Note: the PDK is modified. The flow below ran on IHP SG13G2 with a modified .lib file, in which the cells' delays, pin capacitances and power were randomly rescaled. The results are therefore not those of the original IHP SG13G2. The other PDK files (.lef, .gds, wire RC) are unchanged.

File: config.mk
export PLATFORM = ihp-sg13g2
export DESIGN_NAME = gpio_port_flat
export DESIGN_NICKNAME = d
export VERILOG_FILES = /design/src/rtl/gpio_port_if.sv /design/src/rtl/gpio_port.sv /design/src/flat_wrapper.sv
export SDC_FILE = /design/constraint.sdc
export NUM_CORES = 1
export LEC_CHECK = 0
export ABC_AREA = 0
export BUFFER_PORTS_ARGS = -buffer_cell sg13g2_buf_2
export CAP_MARGIN = 20
export CELL_PAD_IN_SITES_DETAIL_PLACEMENT = 1
export CELL_PAD_IN_SITES_GLOBAL_PLACEMENT = 1
export CORE_MARGIN = 20
export CORE_UTILIZATION = 41
export DETAILED_ROUTE_END_ITERATION = 10
export LIB_FILES = /design/modified/sg13g2_stdcell_typ_1p20V_25C.lib
export PLACE_DENSITY = 0.84
export SYNTH_ARGS = -nofsm -noshare
export SYNTH_HDL_FRONTEND = slang
export SYNTH_SLANG_ARGS = --single-unit
File: constraint.sdc
create_clock -name MCLK -period 2.9 [get_ports MCLK]
set_input_delay 0.58 -clock MCLK [delete_from_list [all_inputs] [get_ports MCLK]]
set_output_delay 0.58 -clock MCLK [all_outputs]
set_load 0.05 [all_outputs]
File: src/rtl/gpio_port_if.sv
// gpio_bus_if: memory bus between a bus master (CPU) and the gpio_port.
//   MAB     - byte address
//   MDB_in  - write data
//   MDB_out - read data (combinational from the port)
//   MW/MR   - write/read strobes
//   BW      - 1 = byte access, 0 = word access
interface gpio_bus_if;
    logic [15:0] MAB;
    logic [15:0] MDB_in;
    logic [15:0] MDB_out;
    logic        MW;
    logic        MR;
    logic        BW;

    modport master (
        output MAB, MDB_in, MW, MR, BW,
        input  MDB_out
    );

    modport slave (
        input  MAB, MDB_in, MW, MR, BW,
        output MDB_out
    );
endinterface

File: src/rtl/gpio_port.sv
// gpio_port: 8-bit memory-mapped digital I/O port feeding IOBUF pads.
// Ports:
//   MCLK, reset       - clock, synchronous active-high reset
//   bus               - memory bus (slave side)
//   pad_I/pad_T       - pad output value / tristate (1 = high-Z)
//   pad_O             - asynchronous pin level from the pad
//   pad_REN           - pull enable (pull direction follows pad_I)
//   periph_out/dir    - peripheral drive for pins with SEL0 = 1
//   periph_in         - synchronized pin level (PxIN)
//   irq               - OR of IE & IFG
module gpio_port #(
    parameter logic [15:0] BASE = 16'h0200
) (
    input  logic       MCLK,
    input  logic       reset,
    gpio_bus_if.slave  bus,
    output logic [7:0] pad_I,
    output logic [7:0] pad_T,
    input  logic [7:0] pad_O,
    output logic [7:0] pad_REN,
    input  logic [7:0] periph_out,
    input  logic [7:0] periph_dir,
    output logic [7:0] periph_in,
    output logic       irq
);
    // Word index (offset / 2) of each register.
    localparam logic [3:0] IDX_IN   = 4'd0;
    localparam logic [3:0] IDX_OUT  = 4'd1;
    localparam logic [3:0] IDX_DIR  = 4'd2;
    localparam logic [3:0] IDX_REN  = 4'd3;
    localparam logic [3:0] IDX_SEL0 = 4'd5;
    localparam logic [3:0] IDX_IV   = 4'd7;
    localparam logic [3:0] IDX_IES  = 4'd12;
    localparam logic [3:0] IDX_IE   = 4'd13;
    localparam logic [3:0] IDX_IFG  = 4'd14;

    logic [7:0] out_q, out_d, dir_q, dir_d, ren_q, ren_d, sel_q, sel_d;
    logic [7:0] ies_q, ies_d, ie_q, ie_d, ifg_q, ifg_d;
    logic [7:0] sync1_q, sync1_d, in_q, in_d, prev_q, prev_d;

    logic       hit, wr_en, iv_rd;
    logic [3:0] idx;
    logic [7:0] wdata, pend, iv_val, iv_onehot, iv_clr, edge_det, rdata;
    logic       unused_hi;

    assign unused_hi = ^bus.MDB_in[15:8];

    // The port occupies a 32-byte window starting at BASE.
    assign hit   = (bus.MAB[15:5] == BASE[15:5]);
    assign idx   = bus.MAB[4:1];
    assign wdata = bus.MDB_in[7:0];
    // Byte writes to the odd (high) byte land on nothing.
    assign wr_en = bus.MW & hit & ~(bus.BW & bus.MAB[0]);
    assign iv_rd = bus.MR & hit & (idx == IDX_IV);

    assign pend = ie_q & ifg_q;
    assign irq  = |pend;

    // Priority encoder: scan from the top so the lowest pending bit wins.
    always_comb begin
        iv_val    = 8'h00;
        iv_onehot = 8'h00;
        for (int n = 7; n >= 0; n--) begin
            if (pend[n]) begin
                iv_val    = 8'((n + 1) * 2);
                iv_onehot = 8'h01 << n;
            end
        end
    end

    assign iv_clr   = iv_onehot & {8{iv_rd}};
    assign edge_det = (ies_q & ~in_q & prev_q) | (~ies_q & in_q & ~prev_q);

    always_comb begin
        out_d   = out_q;
        dir_d   = dir_q;
        ren_d   = ren_q;
        sel_d   = sel_q;
        ies_d   = ies_q;
        ie_d    = ie_q;
        ifg_d   = ifg_q & ~iv_clr;
        sync1_d = pad_O;
        in_d    = sync1_q;
        prev_d  = in_q;
        if (wr_en) begin
            case (idx)
                IDX_OUT:  out_d = wdata;
                IDX_DIR:  dir_d = wdata;
                IDX_REN:  ren_d = wdata;
                IDX_SEL0: sel_d = wdata;
                IDX_IES:  ies_d = wdata;
                IDX_IE:   ie_d  = wdata;
                IDX_IFG:  ifg_d = wdata;
                default:  ;
            endcase
        end
        // A detected edge overrides any software write or clear.
        ifg_d = ifg_d | edge_det;
    end

    always_ff @(posedge MCLK) begin
        if (reset) begin
            out_q   <= '0;
            dir_q   <= '0;
            ren_q   <= '0;
            sel_q   <= '0;
            ies_q   <= '0;
            ie_q    <= '0;
            ifg_q   <= '0;
            sync1_q <= '0;
            in_q    <= '0;
            prev_q  <= '0;
        end else begin
            out_q   <= out_d;
            dir_q   <= dir_d;
            ren_q   <= ren_d;
            sel_q   <= sel_d;
            ies_q   <= ies_d;
            ie_q    <= ie_d;
            ifg_q   <= ifg_d;
            sync1_q <= sync1_d;
            in_q    <= in_d;
            prev_q  <= prev_d;
        end
    end

    always_comb begin
        rdata = 8'h00;
        if (hit) begin
            case (idx)
                IDX_IN:   rdata = in_q;
                IDX_OUT:  rdata = out_q;
                IDX_DIR:  rdata = dir_q;
                IDX_REN:  rdata = ren_q;
                IDX_SEL0: rdata = sel_q;
                IDX_IV:   rdata = iv_val;
                IDX_IES:  rdata = ies_q;
                IDX_IE:   rdata = ie_q;
                IDX_IFG:  rdata = ifg_q;
                default:  rdata = 8'h00;
            endcase
        end
    end

    assign bus.MDB_out = {8'h00, rdata};

    assign pad_I     = (sel_q & periph_out) | (~sel_q & out_q);
    assign pad_T     = ~((sel_q & periph_dir) | (~sel_q & dir_q));
    assign pad_REN   = ren_q & ~dir_q & ~sel_q;
    assign periph_in = in_q;
endmodule

File: src/flat_wrapper.sv
// flat-port wrapper written by rule: the top's interface ports become plain ports
module gpio_port_flat 
#(
    parameter logic [15:0] BASE = 16'h0200
)
  (MCLK, reset, pad_I, pad_T, pad_O, pad_REN, periph_out, periph_dir, periph_in, irq, bus_MAB, bus_MDB_in, bus_MW, bus_MR, bus_BW, bus_MDB_out);
  gpio_bus_if bus_i ();
  input  logic MCLK;
  input  logic reset;
  output logic [7:0] pad_I;
  output logic [7:0] pad_T;
  input  logic [7:0] pad_O;
  output logic [7:0] pad_REN;
  input  logic [7:0] periph_out;
  input  logic [7:0] periph_dir;
  output logic [7:0] periph_in;
  output logic irq;
  input wire logic [$bits(bus_i.MAB)-1:0] bus_MAB;
  input wire logic [$bits(bus_i.MDB_in)-1:0] bus_MDB_in;
  input wire logic [$bits(bus_i.MW)-1:0] bus_MW;
  input wire logic [$bits(bus_i.MR)-1:0] bus_MR;
  input wire logic [$bits(bus_i.BW)-1:0] bus_BW;
  output wire logic [$bits(bus_i.MDB_out)-1:0] bus_MDB_out;
  assign bus_i.MAB = bus_MAB;
  assign bus_i.MDB_in = bus_MDB_in;
  assign bus_i.MW = bus_MW;
  assign bus_i.MR = bus_MR;
  assign bus_i.BW = bus_BW;
  assign bus_MDB_out = bus_i.MDB_out;
  gpio_port #(.BASE(BASE)) u_core (.MCLK(MCLK), .reset(reset), .bus(bus_i), .pad_I(pad_I), .pad_T(pad_T), .pad_O(pad_O), .pad_REN(pad_REN), .periph_out(periph_out), .periph_dir(periph_dir), .periph_in(periph_in), .irq(irq));
endmodule
File: ihp-sg13g2_excerpts/config.mk
# From ihp-sg13g2/config.mk (excerpt)
# The design's config.mk overrides what is set with ?=.
export DONT_USE_CELLS += \
sg13g2_lgcp_1 \
sg13g2_sighold \
sg13g2_slgcp_1 \
sg13g2_dfrbp_2
export IO_PLACER_V ?= Metal2
export IO_PLACER_H ?= Metal3
export CORE_MARGIN ?= 17.5
export PLACE_DENSITY ?= 0.65
export MIN_ROUTING_LAYER    ?= Metal2
export MAX_ROUTING_LAYER    ?= Metal5
File: ihp-sg13g2_excerpts/tech.lef
# From ihp-sg13g2/lef/sg13g2_tech.lef (excerpt)
LAYER Metal2
  TYPE ROUTING ;
  DIRECTION VERTICAL ;
  PITCH 0.48 ;
  WIDTH 0.20 ;
END Metal2
LAYER Metal3
  TYPE ROUTING ;
  DIRECTION HORIZONTAL ;
  PITCH 0.42 ;
  WIDTH 0.20 ;
END Metal3
LAYER Metal4
  TYPE ROUTING ;
  DIRECTION VERTICAL ;
  PITCH 0.48 ;
  WIDTH 0.20 ;
END Metal4
LAYER Metal5
  TYPE ROUTING ;
  DIRECTION HORIZONTAL ;
  PITCH 0.42 ;
  WIDTH 0.20 ;
END Metal5
# From ihp-sg13g2/lef/sg13g2_stdcell.lef (excerpt)
SITE CoreSite
  CLASS CORE ;
  SIZE 0.48 BY 3.78 ;
END CoreSite
File: ihp-sg13g2_excerpts/setRC.tcl
# From ihp-sg13g2/setRC.tcl (excerpt)
# Resistance in kohm and capacitance in pF, per um of wire. Final timing uses extracted values instead.
set_layer_rc -layer Metal2 -resistance 2.53519E-03 -capacitance 1.69121E-04
set_layer_rc -layer Metal3 -resistance 1.54329E-03 -capacitance 1.82832E-04
set_layer_rc -layer Metal4 -resistance 6.31424E-04 -capacitance 1.66454E-04
set_layer_rc -layer Metal5 -resistance 6.84051E-04 -capacitance 8.57431E-05
set_wire_rc -signal -resistance 2.07259E-03 -capacitance 1.73072E-04
set_wire_rc -clock -resistance 2.48603E-03 -capacitance 1.44812E-04
File: ihp-sg13g2_excerpts/modified/cells.lib
/* modified .lib (not the original values) */
/* An excerpt, not the whole library; the values are the modified ones that the flow read. It holds,
   for a selection of cell families, the type with the most total area after synthesis of the first
   run. It also covers part of the worst setup path after layout of the first run. Some of that
   path's arcs have their delay table, with only the index points near the path's slews and loads.
   The other tables are samples, cut to their first index points. Other cells, attributes and tables
   are omitted. */
/* /design/modified/sg13g2_stdcell_typ_1p20V_25C.lib (modified) */
library (sg13g2_stdcell_typ_1p20V_25C) {
  delay_model : table_lookup;
  capacitive_load_unit (1,pf);
  leakage_power_unit : "1pW";
  time_unit : "1ns";
  voltage_unit : "1V";
  input_threshold_pct_fall : 50;
  input_threshold_pct_rise : 50;
  nom_voltage : 1.2;
  output_threshold_pct_fall : 50;
  output_threshold_pct_rise : 50;
  slew_lower_threshold_pct_fall : 20;
  slew_lower_threshold_pct_rise : 20;
  slew_upper_threshold_pct_fall : 80;
  slew_upper_threshold_pct_rise : 80;
  power_lut_template (POWER_7x7ds1) {
    variable_1 : input_transition_time;
    variable_2 : total_output_net_capacitance;
  }
  lu_table_template (TIMING_DELAY_7x7ds1) {
    variable_1 : input_net_transition;
    variable_2 : total_output_net_capacitance;
  }
  power_lut_template (passive_POWER_7x1ds1) {
    variable_1 : input_transition_time;
  }
  cell (sg13g2_a21oi_1) {
    area : 9.072;
    cell_leakage_power : 144.241;
    pin (Y) {
      direction : "output";
      function : "!((A1*A2)+B1)";
      max_capacitance : 0.3;
      timing () {
        related_pin : "A2";
        timing_sense : negative_unate;
        timing_type : combinational;
        cell_rise (TIMING_DELAY_7x7ds1) {
          index_1 ("0.0186, 0.0966, 0.174");
          index_2 ("0.001, 0.0234");
          values ( \
            "0.0439564, 0.149161", \
            "0.0664996, 0.17571", \
            "0.0801088, 0.197981" \
          );
        }
      }
      internal_power () {
        related_pin : "B1";
        rise_power (POWER_7x7ds1) {
          index_1 ("0.0186, 0.0966");
          index_2 ("0.001, 0.0234, 0.039");
          values ( \
            "0.00372608, 0.00446951, 0.00440093", \
            "0.00362731, 0.00405602, 0.00413582" \
          );
        }
      }
    }
    pin (A1) {
      direction : "input";
      capacitance : 0.00265225;
    }
    pin (A2) {
      direction : "input";
      capacitance : 0.00268355;
    }
    pin (B1) {
      direction : "input";
      capacitance : 0.0025329;
    }
  }
  cell (sg13g2_and2_1) {
    area : 9.072;
    cell_leakage_power : 227.056;
    pin (X) {
      direction : "output";
      function : "(A*B)";
      max_capacitance : 0.3;
    }
    pin (A) {
      direction : "input";
      capacitance : 0.00200862;
    }
    pin (B) {
      direction : "input";
      capacitance : 0.00200353;
    }
  }
  cell (sg13g2_and4_1) {
    area : 14.5152;
    pin (X) {
      direction : "output";
      function : "(A*B*C*D)";
      max_capacitance : 0.3;
      timing () {
        related_pin : "D";
        timing_sense : positive_unate;
        timing_type : combinational;
        cell_fall (TIMING_DELAY_7x7ds1) {
          index_1 ("0.0186, 0.0966");
          index_2 ("0.001, 0.0234");
          values ( \
            "0.0626757, 0.112274", \
            "0.0958052, 0.145812" \
          );
        }
      }
    }
    pin (A) {
      direction : "input";
      capacitance : 0.00187212;
    }
    pin (B) {
      direction : "input";
      capacitance : 0.00197167;
    }
    pin (C) {
      direction : "input";
      capacitance : 0.00196804;
    }
    pin (D) {
      direction : "input";
      capacitance : 0.00197433;
    }
  }
  cell (sg13g2_buf_1) {
    area : 7.2576;
    cell_leakage_power : 227.253;
    pin (X) {
      direction : "output";
      function : "A";
      max_capacitance : 0.3;
      timing () {
        related_pin : "A";
        timing_sense : positive_unate;
        timing_type : combinational;
        cell_fall (TIMING_DELAY_7x7ds1) {
          index_1 ("0.0186, 0.0966");
          index_2 ("0.001, 0.0234, 0.039");
          values ( \
            "0.0458475, 0.0938652, 0.124213", \
            "0.0743687, 0.123658, 0.154064" \
          );
        }
      }
    }
    pin (A) {
      direction : "input";
      capacitance : 0.00212759;
    }
  }
  cell (sg13g2_dfrbpq_1) {
    area : 48.9888;
    cell_leakage_power : 750.459;
    pin (Q) {
      direction : "output";
      function : "IQ";
      max_capacitance : 0.3;
      timing () {
        related_pin : "CLK";
        timing_sense : non_unate;
        timing_type : rising_edge;
        cell_rise (TIMING_DELAY_7x7ds1) {
          index_1 ("0.0186, 0.0966");
          index_2 ("0.001, 0.0234, 0.039");
          values ( \
            "0.140681, 0.1994, 0.238385", \
            "0.174495, 0.233732, 0.272821" \
          );
        }
      }
    }
    pin (CLK) {
      direction : "input";
      capacitance : 0.00293586;
      internal_power () {
        rise_power (passive_POWER_7x1ds1) {
          index_1 ("0.0186, 0.0966, 0.174");
          values ( \
            "0.0108259, 0.0104473, 0.0104732" \
          );
        }
      }
    }
    pin (D) {
      direction : "input";
      capacitance : 0.0015048;
    }
    pin (RESET_B) {
      direction : "input";
      capacitance : 0.00539186;
    }
    ff (IQ,IQN) {
      clear : "RESET_B'";
      clocked_on : "CLK";
      next_state : "D";
    }
  }
  cell (sg13g2_inv_1) {
    area : 5.4432;
    cell_leakage_power : 105.845;
    pin (Y) {
      direction : "output";
      function : "!(A)";
      max_capacitance : 0.3;
      timing () {
        related_pin : "A";
        timing_sense : negative_unate;
        timing_type : combinational;
        cell_rise (TIMING_DELAY_7x7ds1) {
          index_1 ("0.0186, 0.0966, 0.174");
          index_2 ("0.001, 0.0234, 0.039");
          values ( \
            "0.0180969, 0.0747093, 0.112761", \
            "0.0350534, 0.112094, 0.151661", \
            "0.0435242, 0.141706, 0.185889" \
          );
        }
      }
    }
    pin (A) {
      direction : "input";
      capacitance : 0.00246601;
    }
  }
  cell (sg13g2_mux2_1) {
    area : 18.144;
    cell_leakage_power : 541.946;
    pin (X) {
      direction : "output";
      function : "(!S*A0)+(S*A1)";
      max_capacitance : 0.3;
      timing () {
        related_pin : "A0";
        timing_sense : positive_unate;
        timing_type : combinational;
        cell_rise (TIMING_DELAY_7x7ds1) {
          index_1 ("0.0186, 0.0966");
          index_2 ("0.001, 0.0234, 0.039");
          values ( \
            "0.0575442, 0.108982, 0.141314", \
            "0.0834113, 0.135091, 0.167494" \
          );
        }
      }
    }
    pin (A0) {
      direction : "input";
      capacitance : 0.00222444;
    }
    pin (A1) {
      direction : "input";
      capacitance : 0.00230769;
    }
    pin (S) {
      direction : "input";
      capacitance : 0.00404025;
    }
  }
  cell (sg13g2_nand2_1) {
    area : 7.2576;
    pin (Y) {
      direction : "output";
      function : "!(A*B)";
      max_capacitance : 0.3;
      timing () {
        related_pin : "B";
        timing_sense : negative_unate;
        timing_type : combinational;
        cell_fall (TIMING_DELAY_7x7ds1) {
          index_1 ("0.0966, 0.174, 0.3294, 0.6408");
          index_2 ("0.001, 0.0234, 0.039");
          values ( \
            "0.0632761, 0.174964, 0.2433", \
            "0.0784095, 0.208141, 0.279842", \
            "0.0978731, 0.262441, 0.343116", \
            "0.123729, 0.346933, 0.446309" \
          );
        }
      }
    }
    pin (A) {
      direction : "input";
      capacitance : 0.00239532;
    }
    pin (B) {
      direction : "input";
      capacitance : 0.00247184;
    }
  }
  cell (sg13g2_nand2b_1) {
    area : 9.072;
    cell_leakage_power : 294.535;
    pin (Y) {
      direction : "output";
      function : "!(!A_N*B)";
      max_capacitance : 0.3;
      timing () {
        related_pin : "A_N";
        timing_sense : positive_unate;
        timing_type : combinational;
        cell_fall (TIMING_DELAY_7x7ds1) {
          index_1 ("0.0186, 0.0966");
          index_2 ("0.0234, 0.039, 0.0648");
          values ( \
            "0.168207, 0.236131, 0.348252", \
            "0.202976, 0.271063, 0.383313" \
          );
        }
      }
      internal_power () {
        related_pin : "B";
        rise_power (POWER_7x7ds1) {
          index_1 ("0.0186, 0.0966, 0.174");
          index_2 ("0.001, 0.0234");
          values ( \
            "0.00281117, 0.00302185", \
            "0.00261211, 0.00284036", \
            "0.00279152, 0.00275734" \
          );
        }
      }
    }
    pin (A_N) {
      direction : "input";
      capacitance : 0.00186101;
    }
    pin (B) {
      direction : "input";
      capacitance : 0.00251106;
    }
  }
  cell (sg13g2_nor2_1) {
    area : 7.2576;
    pin (Y) {
      direction : "output";
      function : "!(A+B)";
      max_capacitance : 0.3;
      timing () {
        related_pin : "B";
        timing_sense : negative_unate;
        timing_type : combinational;
        cell_rise (TIMING_DELAY_7x7ds1) {
          index_1 ("0.174, 0.3294");
          index_2 ("0.001, 0.0234, 0.039");
          values ( \
            "0.0621933, 0.208075, 0.288578", \
            "0.0770322, 0.259482, 0.348308" \
          );
        }
      }
    }
    pin (A) {
      direction : "input";
      capacitance : 0.00258458;
    }
    pin (B) {
      direction : "input";
      capacitance : 0.0024812;
    }
  }
  cell (sg13g2_nor2b_1) {
    area : 9.072;
    cell_leakage_power : 230.557;
    pin (Y) {
      direction : "output";
      function : "!(A+!B_N)";
      max_capacitance : 0.3;
    }
    pin (A) {
      direction : "input";
      capacitance : 0.00248496;
    }
    pin (B_N) {
      direction : "input";
      capacitance : 0.00192604;
    }
  }
  cell (sg13g2_o21ai_1) {
    area : 9.072;
    cell_leakage_power : 177.296;
    pin (Y) {
      direction : "output";
      function : "!((A1+A2)*B1)";
      max_capacitance : 0.3;
      timing () {
        related_pin : "A1";
        timing_sense : negative_unate;
        timing_type : combinational;
        cell_rise (TIMING_DELAY_7x7ds1) {
          index_1 ("0.0186, 0.0966");
          index_2 ("0.001, 0.0234");
          values ( \
            "0.0507995, 0.169957", \
            "0.0724647, 0.194584" \
          );
        }
      }
    }
    pin (A1) {
      direction : "input";
      capacitance : 0.00300068;
    }
    pin (A2) {
      direction : "input";
      capacitance : 0.00297313;
    }
    pin (B1) {
      direction : "input";
      capacitance : 0.00285657;
    }
  }
  cell (sg13g2_or3_1) {
    area : 12.7008;
    cell_leakage_power : 243.846;
    pin (X) {
      direction : "output";
      function : "(A+B+C)";
      max_capacitance : 0.3;
      timing () {
        related_pin : "A";
        timing_sense : positive_unate;
        timing_type : combinational;
        cell_rise (TIMING_DELAY_7x7ds1) {
          index_1 ("0.0186, 0.0966, 0.174");
          index_2 ("0.001, 0.0234, 0.039");
          values ( \
            "0.0613286, 0.125587, 0.167112", \
            "0.10017, 0.164803, 0.20629", \
            "0.126577, 0.192248, 0.233698" \
          );
        }
      }
    }
    pin (A) {
      direction : "input";
      capacitance : 0.00295742;
    }
    pin (B) {
      direction : "input";
      capacitance : 0.0028815;
    }
    pin (C) {
      direction : "input";
      capacitance : 0.00273951;
    }
  }
  cell (sg13g2_tiehi) {
    area : 7.2576;
    cell_leakage_power : 130.649;
    pin (L_HI) {
      direction : "output";
      function : "1";
    }
  }
}
(results with the modified .lib)
* Word-level counts from Yosys, hierarchy flattened
Cells that the tools add are included.
** Storage, ports and cells
- Flip-flop bits (word level) :: 80
- Output and inout bits :: 49
- Word-level logic and storage cells :: 77
** Cells by class
- Equality and inequality tests :: 9
- Mux-type cells :: 20
- Bitwise operators :: 30
- Reductions and logical operators :: 8
** Operator list (number)
- $and A8 B8 Y8 :: 13
- $mux W8 :: 11
- $pmux W8 S9 :: 1
- $not A8 Y8 :: 7
- $mux W5 :: 8
- $or A8 B8 Y8 :: 4
- $eq A4 B4 Y1 const B :: 3
- $reduce_and A2 Y1 :: 6
- $eq A11 B5 Y1 const B :: 1
- $eq A4 B2 Y1 const B :: 2
- $eq A4 B3 Y1 const B :: 2
- $reduce_or A8 Y1 :: 1
- $and A1 B1 Y1 :: 5
- $eq A4 B1 Y1 const B :: 1
- $logic_not A4 Y1 :: 1
- $not A1 Y1 :: 1

* Depth between registers and ports, before layout
Gate-level depths: netlist of the first run.
- Depth in word-level cells :: 15
- Gate-level depth with buffers :: 9

* Worst setup path before layout of the first run
No wires, ideal clock.
- Kind :: input to output
- From :: in bus_MAB[1]
- To :: out bus_MDB_out[2]
- Arrival time :: 1.375 ns
- Setup slack :: 0.945 ns
- Cell stages on the path :: 7
- Buffers on the path :: 2
- Path through :: buf_1 > nand2b_1 > buf_1 > nor2_1 > nand2_1 > and4_1 > a21oi_1
** Between the ends
- Longest elaborated chain between the ends :: 3
- Elaborated cells on any way between the ends :: 11
- Those cells by class :: 8 x eq/ne; 2 x mux; 1 x reduce/logical
** Ends and longest elaborated chain
- from (decl) :: line flat_wrapper.sv:18 : input wire logic [$bits(bus_i.MAB)-1:0] bus_MAB;
- $eq A4 B4 Y1 (tied with other cells) :: line gpio_port.sv:130 : case (idx)
- $pmux W8 S9 * :: line gpio_port.sv:130
- $mux W8 * :: line gpio_port.sv:129 : if (hit) begin
- to (decl) :: line flat_wrapper.sv:23 : output wire logic [$bits(bus_i.MDB_out)-1:0] bus_MDB_out;
Mark *: on every way between the ends. The rest lies on a longest branch, timed or not.

* Worst setup path after layout of the first run
Same ends and word-level chain as after synthesis.

* Use of the excerpt's cells after synthesis of the first run
** Instances and area
- dfrbpq_1 :: number 80, area 3919.1 µm²
- a21oi_1 :: number 74, area 671.3 µm²
- nand2b_1 :: number 57, area 517.1 µm²
- nand2_1 :: number 56, area 406.4 µm²
- nor2b_1 :: number 37, area 335.7 µm²
- mux2_1 :: number 15, area 272.2 µm²
- buf_1 :: number 36, area 261.3 µm²
- nor2_1 :: number 29, area 210.5 µm²
- and2_1 :: number 12, area 108.9 µm²
- inv_1 :: number 16, area 87.1 µm²
- o21ai_1 :: number 8, area 72.6 µm²
- or3_1 :: number 3, area 38.1 µm²
- and4_1 :: number 2, area 29.0 µm²
- tiehi :: number 1, area 7.3 µm²
- other types (17) :: number 119, area 1427.0 µm²
- all cells :: number 545, area 8363.4 µm²

* Worst setup path after layout of the first run, arc by arc
Extracted parasitics: loads include the wires, and delays are computed at the effective capacitance, not at the whole load.
** Launch
- Kind :: input to output
- Arrival at the input port :: 0.5800 ns
** Arc by arc
- buf_2 :: timing arc A -> X, transitions fall -> fall, input wire delay 0.0000 ns, input slew 0.0001 ns, fanout 5, output load 0.0262 pF, cell delay 0.0745 ns, output arrival 0.6545 ns
- buf_1 :: timing arc A -> X, transitions fall -> fall, input wire delay 0.0008 ns, input slew 0.0449 ns, fanout 5, output load 0.0173 pF, cell delay 0.0907 ns, output arrival 0.7461 ns
- nand2b_1 :: timing arc A_N -> Y, transitions fall -> fall, input wire delay 0.0001 ns, input slew 0.0541 ns, fanout 5, output load 0.0299 pF, cell delay 0.2120 ns, output arrival 0.9582 ns
- nor2_1 :: timing arc B -> Y, transitions fall -> rise, input wire delay 0.0004 ns, input slew 0.1898 ns, fanout 7, output load 0.0349 pF, cell delay 0.2729 ns, output arrival 1.2314 ns
- nand2_1 :: timing arc B -> Y, transitions rise -> fall, input wire delay 0.0002 ns, input slew 0.2695 ns, fanout 1, output load 0.0037 pF, cell delay 0.1086 ns, output arrival 1.3403 ns
- and4_1 :: timing arc D -> X, transitions fall -> fall, input wire delay 0.0000 ns, input slew 0.0664 ns, fanout 1, output load 0.0040 pF, cell delay 0.0897 ns, output arrival 1.4301 ns
- a21oi_1 :: timing arc A2 -> Y, transitions fall -> rise, input wire delay 0.0000 ns, input slew 0.0227 ns, fanout 1, output load 0.0088 pF, cell delay 0.0817 ns, output arrival 1.5118 ns
- buf_2 :: timing arc A -> X, transitions rise -> rise, input wire delay 0.0001 ns, input slew 0.0991 ns, fanout 1, output load 0.0555 pF, cell delay 0.1538 ns, output arrival 1.6658 ns
** End of the path
- Arrival time :: 1.6670 ns
- Required time :: 2.3200 ns
- Setup slack :: 0.6530 ns

(results with the modified .lib)
==> reports/qor.yml, run 1 <==
status: "finished, violations left"
violations: "max-fanout violations"
drtIter0Drc: 246
dp_hpwl_mm: 17.5
clock_sinks: 80
path_class: "input port to output pin"
fin_crit_ns: 2.25
power.density_nw_per_um2: 283
synthFlopType: "dfrbpq_1"
cpPeakStageDelay_ns: 0.27
final_layout_size_suffix_gt1_frac: 0.173
combPwrFrac: 0.047
placed_cells: 707
synth-seq-cells: 80
synth_cells: 545
die_width_um: 183
power_leakage_uw: 1.23
timing.fmax_mhz: 445
critPathCaptureType: "output pin"
arrival_ns: 1.67
finalSetupTns_ns: 0
cts_resized: 0
antenna_found_initial: 0
netSwitchingPower_uw: 451
slowest_stage: "nor2_1"
post-synth-top-area-cell: "dfrbpq_1"
drt_first_pass_iters: 4
synth.distinct_cells: 31
hold_class: "flop to flop"
place_congestion: 0.544
hold_violations: 0
fp.dieArea_um2: 33400
multi_input_comb_area_um2: 3880
finalSetupViolCount: 0
finalMaxSlewViolations: 0
timing.rr.start: "u_core.ie_q[0]$_SDFFE_PP0P_"
wl_per_cell_um: 30.5
cts.htree.levels: 4
instances_no_fill: 724
port_buffers: 93
power_frac_clock: 0.442
grt_pass1_vias: 4537
p_int_uw: 2470
drv_fanout: 1
cp-start-kind: "input port"
grt-ovfl-total: 0
drc: 0
grt_pass1_wl_mm: 33.3
root_buffer: "buf_8"
fillers: 1416
reg2reg_to: "u_core.ifg_q[6]$_SDFF_PP0_"
vias: 4329
maxCapViolCount: 0
cpMostUsedCell: "buf_2"
start_util: 0.420
cts_setup_buffers: 0
num_rows: 37
cts_max_path_buffers: 2
ios: 110
clkLatencyLatePin_ns: 0.25
die_h_um: 183
grt_use_total: 0.0888
cp-startpoint: "bus_MAB[1]"
syn_area_per_cell_um2: 15.3
yosysSeqAreaShare: 0.469
min_period_over_period: 0.775
n_tap_cell: 0
slew_headroom: 0.837
final_core_util: 0.519
required_ns: 2.32
synth_warnings: 1
viasPerCell: 5.98
drt-total-wl_mm: 22.1
num-nets-final: 787
rrSetupSlack_ns: 1.88
cp_max_fo: 7
cp_cell_sequence: "buf_2 > buf_1 > nand2b_1 > nor2_1 > nand2_1 > and4_1 > a21oi_1 > buf_2"
cts_made_buffers: 17
yosys.area.top_type_share: 0.469
synth_most_common_cell: "dfrbpq_1"
rr_worst_depth: 4
fin_skew_ns: 0.0122
antennaDiodeCount: 0
area_growth_pct: 23.8
synth_common_cells: "80 x dfrbpq_1, 74 x a21oi_1, 57 x nand2b_1, 56 x nand2_1, 37 x nor2b_1"
grt_setup_unrepaired: "false"
synth_area_leaders: "dfrbpq_1 47%, a21oi_1 8.0%, nand2b_1 6.2%"
regArea_um2: 3920
irDropWorstVdd_v: 0.00377
power_frac_seq: 0.511
switching_share: 0.154
syn-cell-area_um2: 8360
final_antenna_net_count: 0
grt_max_degree: 17
cts_tree: "built"
cts_hold_buf: 0
core_area_um2: 19900
tightestPinTransition_ns: 0.408
clk_pin_slew_ns: 0.02
crit_end: "bus_MDB_out[2]"
==> critical path, delay by kind of cell <==
kind	cells	cell delay (ns)
AOI/OAI and AO/OA	1	0.08
buffers and inverters	3	0.31
and+or+nand+nor	4	0.68
==> flip-flops by register name, summed over array words and instances (netlist names) <==
register and flops:
u_core.ies_q 8, u_core.dir_q 8, u_core.sel_q 8, u_core.ifg_q 8
u_core.prev_q 8, u_core.in_d 8, u_core.ren_q 8, u_core.periph_in 8
u_core.ie_q 8, u_core.out_q 8
==> metrics by stage <==
stage,total power (uW),cell area (um2),setup slack [ns],hold WS [ns]
after floorplan,1590,8990,0.945,0.218
after global placement,1640,9610,0.691,0.220
after detailed placement,1640,9610,0.683,0.222
after CTS,2940,10400,0.681,0.223
after global routing,3000,10400,0.575,0.235
final,2930,10400,0.653,0.226
==> how the worst min path moves through the flow <==
| stage | from | endpoint | slack, ns | depth (start not counted) |
|---|---|---|---|---|
| after floorplan | u_core.in_d[0]$_SDFF_PP0_ | u_core.periph_in[0]$_SDFF_PP0_ | 0.22 | 1 |
| after global placement | u_core.in_d[2]$_SDFF_PP0_ | u_core.periph_in[2]$_SDFF_PP0_ | 0.22 | 1 |
| after detailed placement | u_core.in_d[1]$_SDFF_PP0_ | u_core.periph_in[1]$_SDFF_PP0_ | 0.22 | 1 |
| after CTS | u_core.in_d[1]$_SDFF_PP0_ | u_core.periph_in[1]$_SDFF_PP0_ | 0.22 | 1 |
| after global routing | u_core.in_d[2]$_SDFF_PP0_ | u_core.periph_in[2]$_SDFF_PP0_ | 0.23 | 1 |
| final | u_core.in_d[4]$_SDFF_PP0_ | u_core.periph_in[4]$_SDFF_PP0_ | 0.23 | 1 |
==> layout make-up <==
cell class | count | area share
Clock buffer | 17 | 0.0724
Inverter | 16 | 0.00841
Multi-Input combinational cell | 397 | 0.374
Sequential cell | 80 | 0.378
Tie cell | 88 | 0.0617
Timing Repair Buffer | 126 | 0.105
==> cell usage in the layout, fill, tap and decap left out <==
| cell | count |
|---|---|
| nor2b_1 | 37 |
| a221oi_1 | 12 |
| and4_1 | 2 |
| buf_8 | 1 |
| nor4_2 | 6 |
| o21ai_1 | 8 |
| tiehi | 80 |
| mux2_1 | 15 |
| or3_1 | 3 |
| a22oi_1 | 25 |
| inv_1 | 16 |
| buf_16 | 16 |
| nand4_1 | 15 |
| a21o_1 | 4 |
| or4_1 | 1 |
| and3_1 | 4 |
| nand2_2 | 9 |
| nand2b_1 | 57 |
| nor3_1 | 14 |
| dfrbpq_1 | 80 |
| nand3b_1 | 1 |
| nor2_1 | 29 |
| buf_2 | 93 |
| nand2_1 | 56 |
| nand3_1 | 9 |
| buf_1 | 33 |
| nor4_1 | 2 |
| a21oi_1 | 74 |
| and2_1 | 12 |
| or2_1 | 2 |
| tielo | 8 |
==> power by group through the flow <==
stage	registers [uW]	clock network [uW]	logic (uW)
3_5_place_dp	1510	0	133
5_1_grt	1500	1350	150
6_report	1500	1290	137
3_3_place_gp	1510	0	130
2_1_floorplan	1510	0	81.6
4_1_cts	1500	1310	134
==> routing by layer <==
metal   routed length (um)  part of all wire  GRT usage
Metal2               12100              0.55      0.232
Metal3                9380              0.42      0.134
Metal4                 568             0.026    0.00108
Metal5                  41            0.0019          0
==> kinds of logic after synthesis <==
family,after synthesis,synth area share
other,2,0.00174
muxes,15,0.0325
buffers and inverters,66,0.0662
AOI/OAI and AO/OA,123,0.148
and+or+nand+nor,259,0.283
DFF,80,0.469
Note: power is estimated with default switching activity, not from simulation.
==> run 2: changes to the inputs <==
Clock period 2.9 ns to 2.35 ns, I/O delays scaled along.
(results with the modified .lib)
==> run 2 against run 1 <==
Effect of this change: the flow still finishes with violations (max-fanout violations); sequential power is 23% higher; hold slack better by 0.0017 ns; worst setup slack worse by 0.29 ns; design area increased by 0.16%; clock power rose by 24%; critical path depth grew 1; largest cell class unchanged; largest power group unchanged.
==> reports/qor.yml, run 2 (synthesis results as in run 1) <==
cts_tree: "built"
clk_pin_slew_ns: 0.02
cts_made_buffers: 17
p_int_uw: 3050
maxCapViolCount: 0
finalMaxSlewViolations: 0
status: "finished, violations left"
power_frac_seq: 0.511
dp_hpwl_mm: 17.4
drt_first_pass_iters: 5
root_buffer: "buf_8"
cts.htree.levels: 4
switching_share: 0.154
cp-start-kind: "input port"
area_growth_pct: 24.0
fp.dieArea_um2: 33400
cts_hold_buf: 0
port_buffers: 93
power.density_nw_per_um2: 348
cpPeakStageDelay_ns: 0.18
power_leakage_uw: 1.22
grt_setup_unrepaired: "false"
netSwitchingPower_uw: 557
cp_max_fo: 6
antennaDiodeCount: 0
required_ns: 1.88
drc: 0
ios: 110
clkLatencyLatePin_ns: 0.24
finalSetupTns_ns: 0
arrival_ns: 1.51
mostFrequentLayoutCells: "94 x buf_2, 80 x dfrbpq_1, 80 x tiehi"
instances_no_fill: 726
fin_skew_ns: 0.00273
power_frac_clock: 0.442
vias: 4341
tightestPinTransition_ns: 0.398
num-nets-final: 789
die_width_um: 183
placed_cells: 709
viasPerCell: 5.98
grt_pass1_vias: 4542
drt-total-wl_mm: 21.8
cp_cell_sequence: "buf_2 > buf_1 > buf_1 > nor2_1 > and2_1 > a22oi_1 > nand4_1 > and2_1 > buf_2"
antenna_found_initial: 0
min_period_over_period: 0.844
die_h_um: 183
final_antenna_net_count: 0
cts_setup_buffers: 0
cts_resized: 0
timing.fmax_mhz: 504
slew_headroom: 0.841
cts_max_path_buffers: 2
start_util: 0.420
path_class: "input port to output pin"
num_rows: 37
grt_use_total: 0.0889
clock_sinks: 80
grt-ovfl-total: 0
combPwrFrac: 0.047
fin_area_um2: 10400
wl_per_cell_um: 30.0
grt_pass1_wl_mm: 33.5
final_common_cell: "buf_2"
critPathCaptureType: "output pin"
irDropWorstVdd_v: 0.00894
hold_class: "flop to flop"
core_area_um2: 19900
fin_crit_ns: 1.98
slowest_stage: "nand4_1"
drtIter0Drc: 304
n_tap_cell: 0
drv_fanout: 1
fillers: 1434
hold_violations: 0
placed_area_um2: 9620
place_congestion: 0.542
final_layout_size_suffix_gt1_frac: 0.174
grt_max_degree: 17
finalSetupViolCount: 0
violations: "max-fanout violations"
-- run 2: cell count changes in the layout (fill, tap and decap cells not counted) --
cell | previous run | this run
buf_1 | 33 | 34
buf_2 | 93 | 94
-- run 2: area by class of cell --
cell class	count	area [um2]	area share
timing repair buffer	128	1100	0.106
sequential	80	3920	0.378
tie	88	639	0.0616
multi-input combinational	397	3880	0.374
inverter	16	87.1	0.00840
clock buffer	17	749	0.0723
-- run 2: metal layers --
metal | global-route usage | vias to the layer above | routed length (um) | part of all wire
Metal1 | - | 2216 | - | -
Metal2 | 0.232 | 2000 | 11600 | 0.53
Metal3 | 0.135 | 123 | 9350 | 0.43
Metal4 | 0.000674 | 2 | 842 | 0.039
Metal5 | 0 | - | 0 | 0
-- run 2: worst max-delay path: cells and delay by family --
family	cells	cell delay [ns]
simple gates	4	0.51
buf+inv	4	0.44
compound gates	1	0.09
-- run 2: worst paths after layout --
path         slack, ns  cells past startpoint                        endpoint                   startpoint
max               0.37                      9                  bus_MDB_out[6]                   bus_MAB[2]
min               0.23                      1  u_core.periph_in[1]$_SDFF_PP0_    u_core.in_d[1]$_SDFF_PP0_
max reg2reg       1.33                      5      u_core.ifg_q[1]$_SDFF_PP0_  u_core.ie_q[0]$_SDFFE_PP0P_
min reg2reg       0.23                      1  u_core.periph_in[1]$_SDFF_PP0_    u_core.in_d[1]$_SDFF_PP0_
-- run 2: metrics by stage --
stage / setup slack (ns) / hold slack (ns) / utilization / total power, uW
detailed placement: 0.390 / 0.222 / 0.483 / 2020
finish: 0.367 / 0.228 / 0.520 / 3610
floorplan: 0.615 / 0.218 / - / 1960
global placement: 0.413 / 0.220 / 0.483 / 2020
global route: 0.279 / 0.238 / 0.520 / 3700
CTS: 0.385 / 0.228 / 0.520 / 3630
-- run 2: power by group through the flow --
stage                     clock network [uW]  logic (uW)  registers, uW
after CTS                               1620         165           1850
after floorplan                            0         101           1860
after global routing                    1670         185           1850
final                                   1600         169           1850
after detailed placement                   0         164           1860
after global placement                     0         160           1860
==> run 3: changes to the inputs <==
Settings changed: CORE_UTILIZATION 41 to 39.
Clock period 2.35 ns to 1.75 ns, I/O delays scaled along.
(results with the modified .lib)
==> run 3 against run 2 <==
Effect of this change: the run still ends with max-fanout violations unresolved; die area up 4.0%; non-clock buffer count up 7; clock-buffer cell count unchanged; sequential cell count unchanged; worst setup slack worse by 0.31 ns; critical endpoint unchanged.
==> reports/qor.yml, run 3 (synthesis results as in run 1) <==
finalSetupViolCount: 0
finalSetupTns_ns: 0
grt-ovfl-total: 0
port_buffers: 93
cp_max_fo: 7
core_area_um2: 21000
drt_first_pass_iters: 4
fin_crit_ns: 1.70
required_ns: 1.40
path_class: "input port to output pin"
grt_use_total: 0.0885
grt_pass1_vias: 4662
violations: "max-fanout violations"
cts_made_buffers: 17
finalMaxSlewViolations: 0
dp_hpwl_mm: 17.6
n_tap_cell: 0
tightestPinTransition_ns: 0.378
drc: 0
slew_headroom: 0.849
power_leakage_uw: 1.37
instances_no_fill: 733
viasPerCell: 6.09
root_buffer: "buf_8"
ios: 110
grt_max_degree: 17
fin_skew_ns: 0.00675
min_period_over_period: 0.969
antennaDiodeCount: 0
power.density_nw_per_um2: 468
die_width_um: 186
cp-start-kind: "input port"
start_util: 0.399
die_h_um: 186
num_rows: 38
clk_pin_slew_ns: 0.02
status: "finished, violations left"
drt-total-wl_mm: 22.8
arrival_ns: 1.35
place_congestion: 0.525
vias: 4467
cts_max_path_buffers: 2
timing.fmax_mhz: 590
final_layout_size_suffix_gt1_frac: 0.176
mostFrequentLayoutCells: "95 x buf_2, 80 x dfrbpq_1, 80 x tiehi"
clock_sinks: 80
fp.dieArea_um2: 34800
num-nets-final: 796
drtIter0Drc: 277
totalPowerFinal_uw: 4890
wl_per_cell_um: 31.1
irDropWorstVdd_v: 0.00911
grt_setup_unrepaired: "false"
cts_tree: "built"
fillers: 1467
drv_fanout: 1
grt_pass1_wl_mm: 34.0
clkLatencyLatePin_ns: 0.25
cts.htree.levels: 4
area_growth_pct: 25.0
placed_cells: 716
critPathCaptureType: "output pin"
hold_class: "flop to flop"
final_common_cell: "buf_2"
final_antenna_net_count: 0
maxCapViolCount: 0
hold_violations: 0
antenna_found_initial: 0
## run 3: changes by cell type in the layout (fill, tap and decap cells not counted), sizes merged
cell,delta
buf,+7
## run 3: metal layers
| metal | global-route usage | wire length, um |
|---|---|---|
| Metal2 | 0.228 | 12200 |
| Metal3 | 0.133 | 9590 |
| Metal4 | 0.00340 | 967 |
| Metal5 | 0 | 0 |
## run 3: worst paths after layout
check,from,to,slack [ns],cells after the start
worst max-delay path,bus_MAB[1],bus_MDB_out[6],0.05,8
worst min-delay path,u_core.in_d[2]$_SDFF_PP0_,u_core.periph_in[2]$_SDFF_PP0_,0.23,1
worst max register to register,u_core.ie_q[0]$_SDFFE_PP0P_,u_core.ifg_q[3]$_SDFF_PP0_,0.70,5
worst min register to register,u_core.in_d[2]$_SDFF_PP0_,u_core.periph_in[2]$_SDFF_PP0_,0.23,1
## run 3: power by group
part | total (uW) | switching (uW) | internal [uW]
Combinational | 233 | 144 | 88.9
Clock | 2180 | 624 | 1550
Sequential | 2480 | 16.1 | 2460
Total | 4890 | 785 | 4100
## run 3: layout make-up
cell class / instances / area [um2] / share of cell area
Clock buffer: 17 / 749 / 0.0717
Inverter: 16 / 87.1 / 0.00833
Multi-Input combinational cell: 397 / 3880 / 0.371
Sequential cell: 80 / 3920 / 0.375
Tie cell: 88 / 639 / 0.0611
Timing Repair Buffer: 135 / 1180 / 0.113
## run 3: repair_timing
item	in CTS	in global routing
setup buffers	0	0
gates resized for setup	0	0
setup endpoints to repair	0	1
hold buffers	0	0
## run 3: worst max-delay path, stage by stage
cell	delay (ns)
buf_2	0.09
buf_1	0.13
nor2_1	0.11
and2_1	0.14
a22oi_1	0.12
nand4_1	0.19
and2_1	0.11
buf_2	0.12
## run 3: through the flow
step / hold slack (ns) / utilization / setup WS [ns] / instance area, um2
after floorplan: 0.218 / - / 0.255 / 8990
after global placement: 0.220 / 0.463 / 0.144 / 9710
after detailed placement: 0.222 / 0.463 / 0.107 / 9710
after CTS: 0.225 / 0.499 / 0.0758 / 10500
after global routing: 0.189 / 0.499 / 0.0000199 / 10500
final: 0.226 / 0.499 / 0.0543 / 10500
